==> config.mk <==
export PLATFORM = asap7
export DESIGN_NAME = vga_rect_stage
export DESIGN_NICKNAME = d
export VERILOG_FILES = /design/src/rtl/vga_rect_stage.sv
export SDC_FILE = /design/constraint.sdc
export NUM_CORES = 1
export LEC_CHECK = 0
export ABC_AREA = 1
export BUFFER_PORTS_ARGS = -buffer_cell BUFx2_ASAP7_75t_R
export CAP_MARGIN = 20
export CORE_UTILIZATION = 39
export CORNER = WC
export CTS_CLUSTER_SIZE = 30
export DETAILED_ROUTE_END_ITERATION = 16
export MAX_ROUTING_LAYER = M5
export PLACE_DENSITY = 0.6
export SYNTH_ARGS = -nofsm -noshare
export SYNTH_HDL_FRONTEND = slang
export SYNTH_SLANG_ARGS = --single-unit
==> constraint.sdc <==
# times in ps, capacitances in fF
create_clock -name clock -period 1550 [get_ports clock]
set_clock_uncertainty 5 [all_clocks]
set_input_delay 310 -clock clock [delete_from_list [all_inputs] [get_ports clock]]
set_output_delay 310 -clock clock [all_outputs]
set_load 2 [all_outputs]
==> src/rtl/vga_rect_stage.sv <==
// Double-buffered rectangle register for a VGA overlay. Writes are held in a shadow copy and
// only take effect during vertical blanking. Optional border output: define RECT_BORDER_EN.
module vga_rect_stage (
  input  logic        clock,
  input  logic        reset,
  input  logic [63:0] poswh_in,
  input  logic        wr_en,
  input  logic        blank,
  input  logic        pix_valid,
  input  logic [9:0]  pix_x,
  input  logic [9:0]  pix_y,
  output logic        busy,
  output logic        wr_ack,
  output logic        in_rect,
  output logic [63:0] rect_active,
  output logic [7:0]  frame_count,
`ifdef RECT_BORDER_EN
  output logic        border_hit,
`endif
  output logic [1:0]  state_dbg
);

  // Write handshake: wr_en is accepted in IDLE and PENDING. busy stays high from the cycle after
  // the accepted write until the held rectangle is committed. wr_ack pulses in the COMMIT cycle.
  // rect_active takes the new value in the cycle after that. wr_en is ignored during COMMIT.
  typedef enum logic [1:0] {
    IDLE    = 2'd0,
    PENDING = 2'd1,
    COMMIT  = 2'd2
  } state_t;

  state_t      state_q, state_d;
  logic [63:0] shadow_q, shadow_d;
  logic [63:0] rect_q, rect_d;
  logic        wr_ack_q, wr_ack_d;
  logic        blank_q;
  logic [7:0]  frame_q, frame_d;
  logic        in_rect_q, in_rect_d;

  always_comb begin
    state_d  = state_q;
    shadow_d = shadow_q;
    rect_d   = rect_q;
    case (state_q)
      IDLE: begin
        if (wr_en) begin
          shadow_d = poswh_in;
          state_d  = PENDING;
        end
      end
      PENDING: begin
        if (wr_en) shadow_d = poswh_in;
        if (blank) state_d = COMMIT;
      end
      COMMIT: begin
        rect_d  = shadow_q;
        state_d = IDLE;
      end
      default: state_d = IDLE;
    endcase
    wr_ack_d = (state_d == COMMIT);
  end

  always_comb begin
    frame_d = frame_q;
    if (blank && !blank_q) frame_d = frame_q + 8'd1;
  end

  // Window compare against the active rectangle; the end sums carry a 17th bit so a rectangle
  // near 0xFFFF never wraps around to cover low coordinates.
  logic [15:0] rx, ry, rw, rh;
  logic [16:0] px17, py17, x_end, y_end;
  logic        hit_x, hit_y;

  always_comb begin
    rx    = rect_q[63:48];
    ry    = rect_q[47:32];
    rw    = rect_q[31:16];
    rh    = rect_q[15:0];
    px17  = {7'd0, pix_x};
    py17  = {7'd0, pix_y};
    x_end = {1'b0, rx} + {1'b0, rw};
    y_end = {1'b0, ry} + {1'b0, rh};
    hit_x = (px17 >= {1'b0, rx}) && (px17 < x_end);
    hit_y = (py17 >= {1'b0, ry}) && (py17 < y_end);
    in_rect_d = pix_valid && hit_x && hit_y;
  end

`ifdef RECT_BORDER_EN
  logic border_q, border_d;

  always_comb begin
    border_d = in_rect_d &&
               ((px17 == {1'b0, rx}) || (px17 == x_end - 17'd1) ||
                (py17 == {1'b0, ry}) || (py17 == y_end - 17'd1));
  end

  always_ff @(posedge clock) begin
    if (reset) border_q <= 1'b0;
    else       border_q <= border_d;
  end

  assign border_hit = border_q;
`endif

  always_ff @(posedge clock) begin
    if (reset) begin
      state_q   <= IDLE;
      shadow_q  <= 64'd0;
      rect_q    <= 64'd0;
      wr_ack_q  <= 1'b0;
      blank_q   <= 1'b0;
      frame_q   <= 8'd0;
      in_rect_q <= 1'b0;
    end else begin
      state_q   <= state_d;
      shadow_q  <= shadow_d;
      rect_q    <= rect_d;
      wr_ack_q  <= wr_ack_d;
      blank_q   <= blank;
      frame_q   <= frame_d;
      in_rect_q <= in_rect_d;
    end
  end

  assign busy        = (state_q != IDLE);
  assign wr_ack      = wr_ack_q;
  assign in_rect     = in_rect_q;
  assign rect_active = rect_q;
  assign frame_count = frame_q;
  assign state_dbg   = state_q;

endmodule
==> impl_results.html, run 1 <==
<table>
<tr><th>Metric</th><th>Value</th></tr>
<tr><th colspan="2">Critical path</th></tr>
<tr><td>Crit path launch</td><td>rect_active[41]$_SDFFE_PP0P_</td></tr>
<tr><td>Kind of end point of the critical path</td><td>output port</td></tr>
<tr><td>Type of the worst setup path</td><td>reg -&gt; out</td></tr>
<tr><td>Worst reg2reg path depth</td><td>13</td></tr>
<tr><td>Max Fanout on Critical Path</td><td>7</td></tr>
<tr><td>Reg-to-reg critical path endpoint</td><td>in_rect$_SDFF_PP0_</td></tr>
<tr><td>Beginning of the worst register-to-register path</td><td>rect_active[32]$_SDFFE_PP0P_</td></tr>
<tr><td>Arrival time of data at the critical path endpoint</td><td>350 ps</td></tr>
<tr><td>Worst setup SP type</td><td>flop</td></tr>
<tr><td>Required @ worst endpoint</td><td>between 1000 and 1500 ps</td></tr>
<tr><td>Setup slack, reg-to-reg</td><td>940 ps</td></tr>
<tr><th colspan="2">Logic synthesis</th></tr>
<tr><td>Total nets after synthesis</td><td>1,337</td></tr>
<tr><td>Count of state elements after synthesis</td><td>140</td></tr>
<tr><td>Number of distinct library cells after synthesis</td><td>39</td></tr>
<tr><td>Main synth FF type</td><td>DFFHQNx1</td></tr>
<tr><td>Synth area leaders</td><td>DFFHQNx1 (29%), NAND2x1 (12%), OA211x2 (11%)</td></tr>
<tr><td>Post-Syn Instances</td><td>approximately 1.2k</td></tr>
<tr><td>Fraction of registers with async set or reset after synthesis</td><td>0</td></tr>
<tr><td>Number of warnings issued by yosys</td><td>1</td></tr>
<tr><td>Most frequent cell after synthesis</td><td>INVx1</td></tr>
<tr><td>Share of the synthesized area in the top cell type</td><td>0.291</td></tr>
<tr><td>Yosys top cell by area</td><td>DFFHQNx1</td></tr>
<tr><td>Post-Synthesis Cell Area</td><td>about 140 µm²</td></tr>
<tr><td>Commonest cells in the synthesized netlist</td><td>INVx1 (217), NAND2x1 (197), BUFx2 (174)</td></tr>
<tr><td>Sequential share of the synthesized area</td><td>0.291</td></tr>
<tr><td>Syn Area/Cell</td><td>roughly 0.11 µm²</td></tr>
<tr><th colspan="2">Routing</th></tr>
<tr><td>Post-detailed-route wirelength per cell</td><td>between 1.5 and 2 µm</td></tr>
<tr><td>Total detailed-routing wirelength</td><td>approximately 2800 µm</td></tr>
<tr><td>First-pass iteration count of the detailed router</td><td>4</td></tr>
<tr><td>Post-detailed-route count of antenna-violating nets</td><td>0</td></tr>
<tr><td>Violation count after the first detailed-routing iteration</td><td>approximately 150</td></tr>
<tr><td>Routed via count</td><td>9,078</td></tr>
<tr><td>Routed via count divided by cell count</td><td>approximately 6.5</td></tr>
<tr><td>Number of remaining DRC errors</td><td>0</td></tr>
<tr><th colspan="2">Timing</th></tr>
<tr><td>Final Max Slew Viols</td><td>0</td></tr>
<tr><td>Number of endpoints with negative hold slack in the final report</td><td>0</td></tr>
<tr><td>Minimum period implied by the final worst setup slack</td><td>665 ps</td></tr>
<tr><td>Final setup TNS</td><td>0 ps</td></tr>
<tr><td>Top achievable clock speed</td><td>roughly 1500 MHz</td></tr>
<tr><td>Final clock period utilization by the worst path</td><td>0.429</td></tr>
<tr><td>Remaining max-slew budget at the tightest pin</td><td>0.197</td></tr>
<tr><td>Minimum setup slack in the final design</td><td>between 800 and 900 ps</td></tr>
<tr><td>Endpoints failing setup</td><td>0</td></tr>
<tr><td>Worst Max-Slew Pin Slew</td><td>roughly 260 ps</td></tr>
<tr><td>Setup repair after global routing missed its margin</td><td>false</td></tr>
<tr><th colspan="2">Cells and area</th></tr>
<tr><td>Area added between synthesis and finish</td><td>5.56%</td></tr>
<tr><td>Share of post-route cells with drive strength above 1</td><td>0.349</td></tr>
<tr><td>Diode insertion count for antenna repair</td><td>0</td></tr>
<tr><td>Filler-free cell count of the finished design</td><td>1,396</td></tr>
<tr><td>Number of nets in the finished design</td><td>approximately 1.3k</td></tr>
<tr><th colspan="2">Clocking</th></tr>
<tr><td>Source-to-sink clock delay at the later pin of the worst-skew pair</td><td>123 ps</td></tr>
<tr><td>Number of buffers added by the clock tree synthesis step</td><td>17</td></tr>
<tr><td>CTS tree</td><td>done</td></tr>
<tr><td>Clock transition at the registers of the reported paths</td><td>between 20 and 25 ps</td></tr>
<tr><td>Root Driver</td><td>BUFx4</td></tr>
<tr><td>Post-CTS Hold Buffers</td><td>0</td></tr>
<tr><td>Post-cts gate resize count</td><td>0</td></tr>
<tr><td>Clk sink count</td><td>140</td></tr>
<tr><td>H-tree Lvls</td><td>4</td></tr>
<tr><td>Maximum buffer depth of the clock tree</td><td>2</td></tr>
<tr><td>Number of setup buffers added after CTS</td><td>0</td></tr>
<tr><th colspan="2">Placed design</th></tr>
<tr><td>Placed instance count</td><td>approximately 1.4k</td></tr>
<tr><td>Worst slack at placement</td><td>approximately 820 ps</td></tr>
<tr><td>Number of I/O port buffers</td><td>between 150 and 200</td></tr>
<tr><td>Final HPWL DP</td><td>approximately 2200 µm</td></tr>
<tr><td>Gpl congestion</td><td>roughly 0.63</td></tr>
<tr><th colspan="2">Worst hold path</th></tr>
<tr><td>Number of cells traversed by the worst hold path</td><td>1</td></tr>
<tr><td>Hold WC Path Type</td><td>reg -&gt; reg</td></tr>
<tr><td>Critical hold path startpoint</td><td>frame_count[5]$_SDFFE_PP0P_</td></tr>
<tr><td>Sink of the worst hold path</td><td>frame_count[5]$_SDFFE_PP0P_</td></tr>
<tr><th colspan="2">Power and ir drop</th></tr>
<tr><td>Total leakage power</td><td>1910 nW</td></tr>
<tr><td>Total design power</td><td>between 0.2 and 0.25 mW</td></tr>
<tr><td>Pwr/cell area</td><td>roughly 1500 nW/µm²</td></tr>
<tr><td>IR Drop Worst-Case VDD</td><td>about 0.68 mV</td></tr>
<tr><th colspan="2">GRT</th></tr>
<tr><td>Combined global-route utilization of all metal layers</td><td>0.101</td></tr>
<tr><td>Number of global-route vias before repair</td><td>roughly 8.5k</td></tr>
<tr><td>Largest net degree at the start of global routing</td><td>86</td></tr>
<tr><td>Aggregate global routing overflow</td><td>0</td></tr>
<tr><td>First-pass GRT wire length</td><td>about 4300 µm</td></tr>
<tr><th colspan="2">Die</th></tr>
<tr><td>Area of the die</td><td>between 400 and 500 µm²</td></tr>
<tr><td>Starting density of the core</td><td>0.398</td></tr>
<tr><td>Core outline area</td><td>between 300 and 400 µm²</td></tr>
<tr><td>Vertical extent of the die</td><td>around 21 µm</td></tr>
<tr><td>Number of placement rows</td><td>69</td></tr>
<tr><td>Number of top-level pins</td><td>around 170</td></tr>
<tr><td>Width of the die</td><td>between 20 and 25 µm</td></tr>
<tr><th colspan="2">Run status</th></tr>
<tr><td>Run status</td><td>completed</td></tr>
<tr><th colspan="2">Flow run</th></tr>
<tr><td>Max-cap violations</td><td>0</td></tr>
</table>
==> cell families (layout without fill, tap and decap cells) <==
| group | count (synthesis) | in the layout | share of synthesized area |
|---|---|---|---|
| AOI/OAI and AO/OA | 279 | 279 | 0.232 |
| DFF | 140 | 140 | 0.291 |
| xor gates and xnor gates | 48 | 48 | 0.0550 |
| and+or+nand+nor | 351 | 351 | 0.232 |
| adders and majority gates | 18 | 18 | 0.0179 |
| buffers and inverters | 410 | 422 | 0.171 |
==> where the power goes <==
group          switching [mW]  internal, mW  leakage [nW]
clock network          0.0311        0.0544           109
logic                  0.0175        0.0171          1420
registers             0.00480        0.0899           378
==> worst max-delay path by stage <==
stage,end
2_1_floorplan,frame_count[7]$_SDFFE_PP0P_
3_3_place_gp,frame_count[3]$_SDFFE_PP0P_
3_5_place_dp,frame_count[3]$_SDFFE_PP0P_
4_1_cts,rect_active[41]
5_1_grt,rect_active[41]
6_report,rect_active[41]
==> cells in the final DEF, fill, tap and decap left out, drive strengths merged <==
| cell | n |
|---|---|
| XNOR2 | 19 |
| MAJ | 16 |
| FA | 2 |
| OAI22 | 2 |
| AO32 | 2 |
| AO21 | 17 |
| AO22 | 6 |
| OR2 | 1 |
| AOI22 | 8 |
| DFFHQN | 140 |
| OR5 | 1 |
| OAI21 | 48 |
| OR4 | 3 |
| NOR3 | 6 |
| AOI211 | 2 |
| AOI221 | 1 |
| AND2 | 20 |
| AND3 | 17 |
| NAND2 | 198 |
| XOR2 | 29 |
| BUF | 198 |
| OA22 | 2 |
| OR3 | 2 |
| AOI21 | 52 |
| AND4 | 1 |
| INV | 224 |
| OA21 | 9 |
| OA211 | 130 |
| NOR2 | 90 |
| NAND3 | 12 |
==> flip-flops by register name (all words and copies together) (netlist names) <==
| name | flops |
|---|---|
| blank_q | 1 |
| in_rect | 1 |
| state_dbg | 2 |
| shadow_q | 64 |
| rect_active | 64 |
| frame_count | 8 |
==> metrics by stage <==
stage / area [µm²] / hold WS (ps) / utilization
2_1_floorplan: 140 / 87.7 / -
3_3_place_gp: 142 / 90.9 / 0.405
3_5_place_dp: 142 / 89.5 / 0.405
4_1_cts: 148 / 92.1 / 0.420
5_1_grt: 148 / 94.6 / 0.420
6_report: 148 / 92.2 / 0.420
==> worst max-delay path: stages (launching register included) <==
cell	delay, ps
DFFHQNx1	131
INVx1	49
BUFx2	47
==> layer usage <==
| metal | wire length [µm] | GRT usage | up-vias | part of all wire |
|---|---|---|---|---|
| M1 | - | - | 3832 | - |
| M2 | 1360 | 0.208 | 4794 | 0.49 |
| M3 | 1120 | 0.129 | 339 | 0.40 |
| M4 | 177 | 0.0218 | 113 | 0.064 |
| M5 | 115 | 0.0244 | 0 | 0.041 |
| M6 | 0 | - | 0 | 0 |
| M7 | 0 | - | - | 0 |
==> final cells by class <==
cell class / count / area, µm²
Clock buffer: 28 / 5.28
Clock inverter: 2 / 0.146
Fill cell: 1855 / 204
Inverter: 222 / 9.83
Multi-Input combinational cell: 696 / 75.3
Sequential cell: 140 / 40.8
Tap cell: 138 / 4.02
Timing Repair Buffer: 170 / 12.5
(Power assumes the default switching activity.)
==> inputs of run 2 (changes only) <==
- clock period: 1550 -> 685 ps (I/O delays scaled with it)
==> impl_results.html, run 2 (synthesis gave the netlist of run 1 again) <==
<table>
<tr><th>Metric</th><th>Value</th></tr>
<tr><th colspan="2">Placed design</th></tr>
<tr><td>Final HPWL DP</td><td>between 2000 and 2500 µm</td></tr>
<tr><td>Post-detailed-placement cell area</td><td>143 µm²</td></tr>
<tr><td>Number of I/O port buffers</td><td>roughly 170</td></tr>
<tr><td>Gpl congestion</td><td>between 0.6 and 0.7</td></tr>
<tr><th colspan="2">Routing</th></tr>
<tr><td>Post-detailed-route wirelength per cell</td><td>1.98 µm</td></tr>
<tr><td>Total detailed-routing wirelength</td><td>~2800 µm</td></tr>
<tr><td>Number of remaining DRC errors</td><td>0</td></tr>
<tr><td>Routed length on M2</td><td>between 1000 and 1500 µm</td></tr>
<tr><td>M3 WL post-DR</td><td>1140 µm</td></tr>
<tr><td>Violation count after the first detailed-routing iteration</td><td>roughly 220</td></tr>
<tr><td>M4 wire len</td><td>~180 µm</td></tr>
<tr><td>Routed via count divided by cell count</td><td>between 6 and 7</td></tr>
<tr><td>Routed via count</td><td>roughly 9.1k</td></tr>
<tr><td>Post-detailed-route count of antenna-violating nets</td><td>0</td></tr>
<tr><td>First-pass iteration count of the detailed router</td><td>4</td></tr>
<tr><th colspan="2">GRT</th></tr>
<tr><td>Aggregate global routing overflow</td><td>0</td></tr>
<tr><td>Number of global-route vias before repair</td><td>around 8.6k</td></tr>
<tr><td>First-pass GRT wire length</td><td>about 4300 µm</td></tr>
<tr><td>Combined global-route utilization of all metal layers</td><td>0.102</td></tr>
<tr><td>Largest net degree at the start of global routing</td><td>92</td></tr>
<tr><th colspan="2">Cells and area</th></tr>
<tr><td>Most frequent standard cell in the layout excluding fill and tap cells</td><td>INVx1</td></tr>
<tr><td>Final instance area</td><td>149 µm²</td></tr>
<tr><td>Diode insertion count for antenna repair</td><td>0</td></tr>
<tr><td>Area added between synthesis and finish</td><td>6.13%</td></tr>
<tr><td>Most frequent cells in the layout</td><td>INVx1 (216), NAND2x1 (197), BUFx2 (173), DFFHQNx1 (140), OA211x2 (130)</td></tr>
<tr><td>Share of post-route cells with drive strength above 1</td><td>0.353</td></tr>
<tr><td>Number of nets in the finished design</td><td>about 1.3k</td></tr>
<tr><th colspan="2">Worst hold path</th></tr>
<tr><td>Number of cells traversed by the worst hold path</td><td>3</td></tr>
<tr><td>Hold WC Path Type</td><td>in -&gt; reg</td></tr>
<tr><th colspan="2">Power and ir drop</th></tr>
<tr><td>Total leakage power</td><td>between 1500 and 2000 nW</td></tr>
<tr><td>Total design power</td><td>just under 0.5 mW</td></tr>
<tr><td>Sequential share of power</td><td>0.435</td></tr>
<tr><td>Proportion of power drawn by combinational gates</td><td>0.163</td></tr>
<tr><td>Sw Ratio</td><td>0.256</td></tr>
<tr><td>Clock network fraction of design power</td><td>0.402</td></tr>
<tr><td>Net switching power figure</td><td>~0.13 mW</td></tr>
<tr><td>IR Drop Worst-Case VDD</td><td>about 1.5 mV</td></tr>
<tr><td>Pwr/cell area</td><td>between 3000 and 4000 nW/µm²</td></tr>
<tr><td>Cell internal power dissipation</td><td>between 0.3 and 0.4 mW</td></tr>
<tr><th colspan="2">Die</th></tr>
<tr><td>Number of top-level pins</td><td>166</td></tr>
<tr><td>Vertical extent of the die</td><td>21.0 µm</td></tr>
<tr><td>Starting density of the core</td><td>0.398</td></tr>
<tr><td>Core outline area</td><td>352 µm²</td></tr>
<tr><td>Width of the die</td><td>between 20 and 25 µm</td></tr>
<tr><td>Number of placement rows</td><td>just under 70</td></tr>
<tr><td>Area of the die</td><td>around 440 µm²</td></tr>
<tr><th colspan="2">Clocking</th></tr>
<tr><td>Post-CTS Hold Buffers</td><td>0</td></tr>
<tr><td>Source-to-sink clock delay at the later pin of the worst-skew pair</td><td>approximately 120 ps</td></tr>
<tr><td>Root Driver</td><td>BUFx4</td></tr>
<tr><td>Post-cts gate resize count</td><td>0</td></tr>
<tr><td>H-tree Lvls</td><td>4</td></tr>
<tr><td>Number of buffers added by the clock tree synthesis step</td><td>17</td></tr>
<tr><td>CTS tree</td><td>done</td></tr>
<tr><td>Clock transition at the registers of the reported paths</td><td>around 23 ps</td></tr>
<tr><td>Number of setup buffers added after CTS</td><td>0</td></tr>
<tr><td>Maximum buffer depth of the clock tree</td><td>2</td></tr>
<tr><td>Clk sink count</td><td>140</td></tr>
<tr><th colspan="2">Timing</th></tr>
<tr><td>Worst Max-Slew Pin Slew</td><td>279 ps</td></tr>
<tr><td>Endpoints failing setup</td><td>0</td></tr>
<tr><td>Number of endpoints with negative hold slack in the final report</td><td>0</td></tr>
<tr><td>Final clock period utilization by the worst path</td><td>0.848</td></tr>
<tr><td>Remaining max-slew budget at the tightest pin</td><td>0.130</td></tr>
<tr><td>Final setup TNS</td><td>0 ps</td></tr>
<tr><td>Final Max Slew Viols</td><td>0</td></tr>
<tr><td>Setup repair after global routing missed its margin</td><td>false</td></tr>
<tr><td>Top achievable clock speed</td><td>between 1500 and 2000 MHz</td></tr>
<tr><td>Minimum period implied by the final worst setup slack</td><td>a little under 600 ps</td></tr>
<tr><th colspan="2">Critical path</th></tr>
<tr><td>Worst reg2reg path depth</td><td>13</td></tr>
<tr><td>Arrival time of data at the critical path endpoint</td><td>678 ps</td></tr>
<tr><td>Setup slack, reg-to-reg</td><td>approximately 100 ps</td></tr>
<tr><td>Type of the worst setup path</td><td>reg -&gt; reg</td></tr>
<tr><td>Kind of end point of the critical path</td><td>flop</td></tr>
<tr><td>Worst setup SP type</td><td>flop</td></tr>
<tr><td>Required @ worst endpoint</td><td>a little under 800 ps</td></tr>
<tr><td>Max Fanout on Critical Path</td><td>5</td></tr>
<tr><th colspan="2">Flow run</th></tr>
<tr><td>Max-cap violations</td><td>0</td></tr>
<tr><th colspan="2">Run status</th></tr>
<tr><td>Run status</td><td>completed</td></tr>
</table>
## run 2: cell types whose count changed in the layout (fill, tap and decap cells not counted)
| cell | change |
|---|---|
| BUFx24 | +1 |
| INVx5 | +3 |
| INVx3 | +1 |
| BUFx10 | -2 |
| BUFx4f | -3 |
| BUFx3 | +1 |
| BUFx2 | +5 |
| BUFx6f | +2 |
## run 2: per-layer routing
layer | vias to the layer above | global-route usage | part of all wire
M7 | - | - | 0
M6 | 0 | - | 0
M5 | 0 | 0.0253 | 0.041
M4 | 114 | 0.0218 | 0.063
M3 | 329 | 0.130 | 0.41
M2 | 4844 | 0.207 | 0.49
M1 | 3847 | - | -
## run 2: layout make-up
type	count	area [µm²]
Inverter	222	9.83
Fill cell	1909	203
Clock inverter	6	0.525
Multi-Input combinational cell	696	75.3
Sequential cell	140	40.8
Clock buffer	25	5.03
Timing Repair Buffer	177	13.2
Tap cell	138	4.02
## run 2: metrics by stage
| stage | worst slack (ps) | cells | util | hold slack [ps] |
|---|---|---|---|---|
| 2_1_floorplan | 132 | 1246 | - | 87.7 |
| 3_3_place_gp | 106 | 1373 | 0.407 | 91.1 |
| 3_5_place_dp | 95.3 | 1373 | 0.407 | 89.6 |
| 4_1_cts | 95.6 | 1404 | 0.422 | 40.8 |
| 5_1_grt | 68.3 | 1404 | 0.422 | 42.6 |
| 6_report | 104 | 1404 | 0.422 | 45.8 |
## run 2: path summary, 6_finish.rpt
kind	from	end
hold / removal	blank	blank_q$_SDFF_PP0_
setup / recovery	rect_active[32]$_SDFFE_PP0P_	in_rect$_SDFF_PP0_
hold reg to reg	frame_count[5]$_SDFFE_PP0P_	frame_count[5]$_SDFFE_PP0P_
setup reg to reg	rect_active[32]$_SDFFE_PP0P_	in_rect$_SDFF_PP0_
## run 2: power by group through the flow
| stage | Sequential, mW | Clock, mW | Combinational [mW] |
|---|---|---|---|
| finish | 0.214 | 0.198 | 0.0804 |
| global placement | 0.220 | 0 | 0.0806 |
| detailed placement | 0.221 | 0 | 0.0808 |
| CTS | 0.215 | 0.201 | 0.0811 |
| floorplan | 0.218 | 0 | 0.0750 |
| global route | 0.215 | 0.207 | 0.0853 |
## run 2: critical path, cell delays in order, from the launching register on
cell	delay, ps
DFFHQNx1	100
NOR2x1	33
INVx1	24
FAx1	62
AOI211x1	68
NOR2x1	50
NAND3x1	39
NAND3x1	35
NAND2x1	19
NAND3x1	35
NOR2x1	24
AOI21x1	22
OAI21x1	25
NOR2x2	17
==> inputs of run 3 (changes only) <==
- ABC_AREA: 1 -> 0
- PLACE_DENSITY: 0.6 -> 0.61
- clock period: 685 -> 537 ps (I/O delays scaled with it)
==> impl_results.html, run 3 <==
<table>
<tr><th>Metric</th><th>Value</th></tr>
<tr><th colspan="2">Die</th></tr>
<tr><td>Area of the die</td><td>383 µm²</td></tr>
<tr><td>Starting density of the core</td><td>0.398</td></tr>
<tr><td>Number of placement rows</td><td>64</td></tr>
<tr><td>Vertical extent of the die</td><td>19.6 µm</td></tr>
<tr><td>Number of top-level pins</td><td>166</td></tr>
<tr><td>Core outline area</td><td>302 µm²</td></tr>
<tr><td>Width of the die</td><td>around 20 µm</td></tr>
<tr><th colspan="2">Critical path</th></tr>
<tr><td>CP bufs+invs</td><td>0</td></tr>
<tr><td>Worst reg2reg path depth</td><td>10</td></tr>
<tr><td>Setup slack, reg-to-reg</td><td>-95 ps</td></tr>
<tr><td>Max Fanout on Critical Path</td><td>5</td></tr>
<tr><td>Kind of cell adding the most delay to the critical path</td><td>compound AO/OA/AOI/OAI gates</td></tr>
<tr><td>Kind of end point of the critical path</td><td>flop</td></tr>
<tr><td>Worst setup SP type</td><td>flop</td></tr>
<tr><td>Arrival time of data at the critical path endpoint</td><td>between 700 and 800 ps</td></tr>
<tr><td>Max incr delay on CP</td><td>approximately 110 ps</td></tr>
<tr><td>Cell-by-cell listing of the critical path</td><td>OA211x2 &gt; OR4x1 &gt; NAND3x1 &gt; XNOR2x2 &gt; AO33x2 &gt; OA21x2 &gt; AO221x1 &gt; AO22x2 &gt; MAJx2 &gt; AOI211x1</td></tr>
<tr><td>Reg-to-reg critical path endpoint</td><td>in_rect$_SDFF_PP0_</td></tr>
<tr><td>Type of the worst setup path</td><td>reg -&gt; reg</td></tr>
<tr><td>Beginning of the worst register-to-register path</td><td>rect_active[33]$_SDFFE_PP0P_</td></tr>
<tr><td>Required @ worst endpoint</td><td>roughly 630 ps</td></tr>
<tr><td>Slowest cell on the critical path</td><td>DFFHQNx1</td></tr>
<tr><th colspan="2">GRT</th></tr>
<tr><td>Largest net degree at the start of global routing</td><td>64</td></tr>
<tr><td>Combined global-route utilization of all metal layers</td><td>0.0989</td></tr>
<tr><td>First-pass GRT wire length</td><td>approximately 3700 µm</td></tr>
<tr><td>Aggregate global routing overflow</td><td>0</td></tr>
<tr><td>Number of global-route vias before repair</td><td>between 7k and 8k</td></tr>
<tr><th colspan="2">Logic synthesis</th></tr>
<tr><td>Yosys top cell by area</td><td>DFFHQNx1</td></tr>
<tr><td>Adder-cell area share of the yosys netlist</td><td>0.0579</td></tr>
<tr><td>Number of distinct library cells after synthesis</td><td>36</td></tr>
<tr><td>Total nets after synthesis</td><td>1,058</td></tr>
<tr><td>Simple-gate area share of the yosys netlist</td><td>0.184</td></tr>
<tr><td>Commonest cells in the synthesized netlist</td><td>BUFx2 (175), NAND2x1 (154), DFFHQNx1 (140)</td></tr>
<tr><td>Compound-gate portion of the synthesized area</td><td>0.205</td></tr>
<tr><td>XOR/XNOR share of the synthesized area</td><td>0.0760</td></tr>
<tr><td>Most frequent cell after synthesis</td><td>BUFx2</td></tr>
<tr><td>Synth area leaders</td><td>DFFHQNx1 (34%), OA211x2 (13%), NAND2x1 (11%)</td></tr>
<tr><td>Count of state elements after synthesis</td><td>140</td></tr>
<tr><td>Post-Synthesis Cell Area</td><td>~120 µm²</td></tr>
<tr><td>Syn Area/Cell</td><td>approximately 0.12 µm²</td></tr>
<tr><td>Sequential share of the synthesized area</td><td>0.339</td></tr>
<tr><td>Share of the synthesized area in the top cell type</td><td>0.339</td></tr>
<tr><td>Main synth FF type</td><td>DFFHQNx1</td></tr>
<tr><td>Fraction of registers with async set or reset after synthesis</td><td>0</td></tr>
<tr><td>Post-Syn Instances</td><td>967</td></tr>
<tr><td>Dominant combinational cell family by area after synthesis</td><td>compound AO/OA/AOI/OAI gates</td></tr>
<tr><td>Number of warnings issued by yosys</td><td>1</td></tr>
<tr><th colspan="2">Timing</th></tr>
<tr><td>Number of endpoints with negative hold slack in the final report</td><td>0</td></tr>
<tr><td>Minimum period implied by the final worst setup slack</td><td>about 630 ps</td></tr>
<tr><td>Worst Max-Slew Pin Slew</td><td>just over 200 ps</td></tr>
<tr><td>Minimum setup slack in the final design</td><td>-94.6 ps</td></tr>
<tr><td>Final clock period utilization by the worst path</td><td>1.18</td></tr>
<tr><td>Top achievable clock speed</td><td>around 1600 MHz</td></tr>
<tr><td>Final Max Slew Viols</td><td>0</td></tr>
<tr><td>Worst hold slack</td><td>21.6 ps</td></tr>
<tr><td>Endpoints failing setup</td><td>1</td></tr>
<tr><td>Setup repair after global routing missed its margin</td><td>true</td></tr>
<tr><td>Remaining max-slew budget at the tightest pin</td><td>0.371</td></tr>
<tr><th colspan="2">Clocking</th></tr>
<tr><td>Source-to-sink clock delay at the later pin of the worst-skew pair</td><td>between 100 and 150 ps</td></tr>
<tr><td>Maximum buffer depth of the clock tree</td><td>2</td></tr>
<tr><td>Clock transition at the registers of the reported paths</td><td>around 27 ps</td></tr>
<tr><td>Clk sink count</td><td>140</td></tr>
<tr><td>CTS tree</td><td>done</td></tr>
<tr><td>Post-cts gate resize count</td><td>0</td></tr>
<tr><td>Number of buffers added by the clock tree synthesis step</td><td>17</td></tr>
<tr><td>Root Driver</td><td>BUFx4</td></tr>
<tr><td>H-tree Lvls</td><td>4</td></tr>
<tr><th colspan="2">Power and ir drop</th></tr>
<tr><td>Total leakage power</td><td>between 1500 and 2000 nW</td></tr>
<tr><td>IR Drop Worst-Case VDD</td><td>~1.7 mV</td></tr>
<tr><td>Pwr/cell area</td><td>~4500 nW/µm²</td></tr>
<tr><th colspan="2">Cells and area</th></tr>
<tr><td>Final core utilization</td><td>0.452</td></tr>
<tr><td>Final instance area</td><td>137 µm²</td></tr>
<tr><td>Area added between synthesis and finish</td><td>13.6%</td></tr>
<tr><td>Share of post-route cells with drive strength above 1</td><td>0.575</td></tr>
<tr><td>Number of nets in the finished design</td><td>1,155</td></tr>
<tr><td>Diode insertion count for antenna repair</td><td>0</td></tr>
<tr><td>Most frequent standard cell in the layout excluding fill and tap cells</td><td>BUFx2</td></tr>
<tr><td>Filler-free cell count of the finished design</td><td>between 1k and 1.5k</td></tr>
<tr><td>Most frequent cells in the layout</td><td>BUFx2 (239), NAND2x1 (154), DFFHQNx1 (140), OA211x2 (136), INVx1 (88)</td></tr>
<tr><th colspan="2">Run status</th></tr>
<tr><td>Failing checks</td><td>setup timing</td></tr>
<tr><td>Run status</td><td>finished with violations</td></tr>
<tr><th colspan="2">Worst hold path</th></tr>
<tr><td>Critical hold path startpoint</td><td>poswh_in[35]</td></tr>
<tr><td>Number of cells traversed by the worst hold path</td><td>2</td></tr>
<tr><td>Hold WC Path Type</td><td>in -&gt; reg</td></tr>
<tr><td>Sink of the worst hold path</td><td>shadow_q[35]$_SDFFE_PP0P_</td></tr>
<tr><th colspan="2">Routing</th></tr>
<tr><td>Post-detailed-route count of antenna-violating nets</td><td>0</td></tr>
<tr><td>Post-detailed-route wirelength per cell</td><td>~2.0 µm</td></tr>
<tr><td>Total detailed-routing wirelength</td><td>2360 µm</td></tr>
<tr><td>Number of remaining DRC errors</td><td>0</td></tr>
<tr><td>First-pass iteration count of the detailed router</td><td>5</td></tr>
<tr><td>Violation count after the first detailed-routing iteration</td><td>roughly 190</td></tr>
<tr><td>Routed via count</td><td>8,041</td></tr>
<tr><td>Routed via count divided by cell count</td><td>around 6.7</td></tr>
<tr><th colspan="2">Placed design</th></tr>
<tr><td>Placed instance count</td><td>approximately 1.2k</td></tr>
<tr><td>Final HPWL DP</td><td>approximately 1800 µm</td></tr>
<tr><td>Worst slack at placement</td><td>-94.5 ps</td></tr>
<tr><td>Gpl congestion</td><td>~0.57</td></tr>
<tr><td>Post-detailed-placement cell area</td><td>about 130 µm²</td></tr>
<tr><td>Number of I/O port buffers</td><td>165</td></tr>
<tr><th colspan="2">Flow run</th></tr>
<tr><td>Max-cap violations</td><td>0</td></tr>
</table>
[run 3: cell types whose count changed after synthesis, moves of 8 or more]
cell,previous run,this run
INVx1,217,89
NOR2x1,84,1
AOI21x1,52,2
OAI21x1,48,3
NAND2x1,197,154
MAJx2,16,50
OR2x2,1,31
OA21x2,9,25
XOR2x2,28,39
NAND3x1,12,3
AND3x1,17,9
BUFx3,8,0
OR3x1,2,10
[run 3: cell families after synthesis]
group | count (synthesis)
AOI/OAI and AO/OA | 208
DFF | 140
xor gates and xnor gates | 57
and+or+nand+nor | 246
adders and majority gates | 52
buffers and inverters | 264
[run 3: worst max-delay path by stage]
stage                                  from            endpoint  depth (start not counted)  slack, ps
2_1_floorplan  rect_active[32]$_SDFFE_PP0P_  in_rect$_SDFF_PP0_                         12        -95
3_3_place_gp   rect_active[33]$_SDFFE_PP0P_  in_rect$_SDFF_PP0_                         10        -87
3_5_place_dp   rect_active[33]$_SDFFE_PP0P_  in_rect$_SDFF_PP0_                         10        -94
4_1_cts        rect_active[33]$_SDFFE_PP0P_  in_rect$_SDFF_PP0_                         10        -93
5_1_grt        rect_active[33]$_SDFFE_PP0P_  in_rect$_SDFF_PP0_                         11       -112
6_report       rect_active[33]$_SDFFE_PP0P_  in_rect$_SDFF_PP0_                         10        -95
[run 3: per-layer routing]
metal | part of all wire | GRT usage | wire length (µm) | vias to the layer above
M7 | 0 | - | 0 | -
M6 | 0 | - | 0 | 0
M5 | 0.053 | 0.0319 | 124 | 0
M4 | 0.072 | 0.0293 | 169 | 121
M3 | 0.44 | 0.136 | 1030 | 317
M2 | 0.44 | 0.178 | 1040 | 4274
M1 | - | - | - | 3329
[run 3: power breakdown]
part	switching [mW]	internal (mW)	leakage, nW	total (mW)
clock	0.103	0.154	113	0.258
combinational	0.0398	0.0509	1380	0.0921
sequential	0.0118	0.260	378	0.272
total	0.155	0.465	1880	0.621
[run 3: metrics by stage]
step | power (mW) | TNS (ps)
CTS | 0.626 | -92.5
global route | 0.638 | -112
finish | 0.621 | -94.6
detailed placement | 0.372 | -94.5
floorplan | 0.357 | -95.3
global placement | 0.372 | -87.1
[run 3: what timing repair did]
action / CTS / global route
setup buffers: 2 / 0
pin swaps: 10 / 0
setup endpoints to repair: 1 / 1
cloned: 0 / 0
hold buffers: 0 / 1
hold endpoints to repair: 0 / 1
[run 3: area by class of cell]
class                   count  area (µm²)
multi-input cells         563        62.9
flip-flops and latches    140        40.8
repair buffers            253        19.2
clock inverters             8        1.22
well taps                 128        3.73
fillers                  1537         166
inverters                  89        3.94
clock buffers              23        4.80
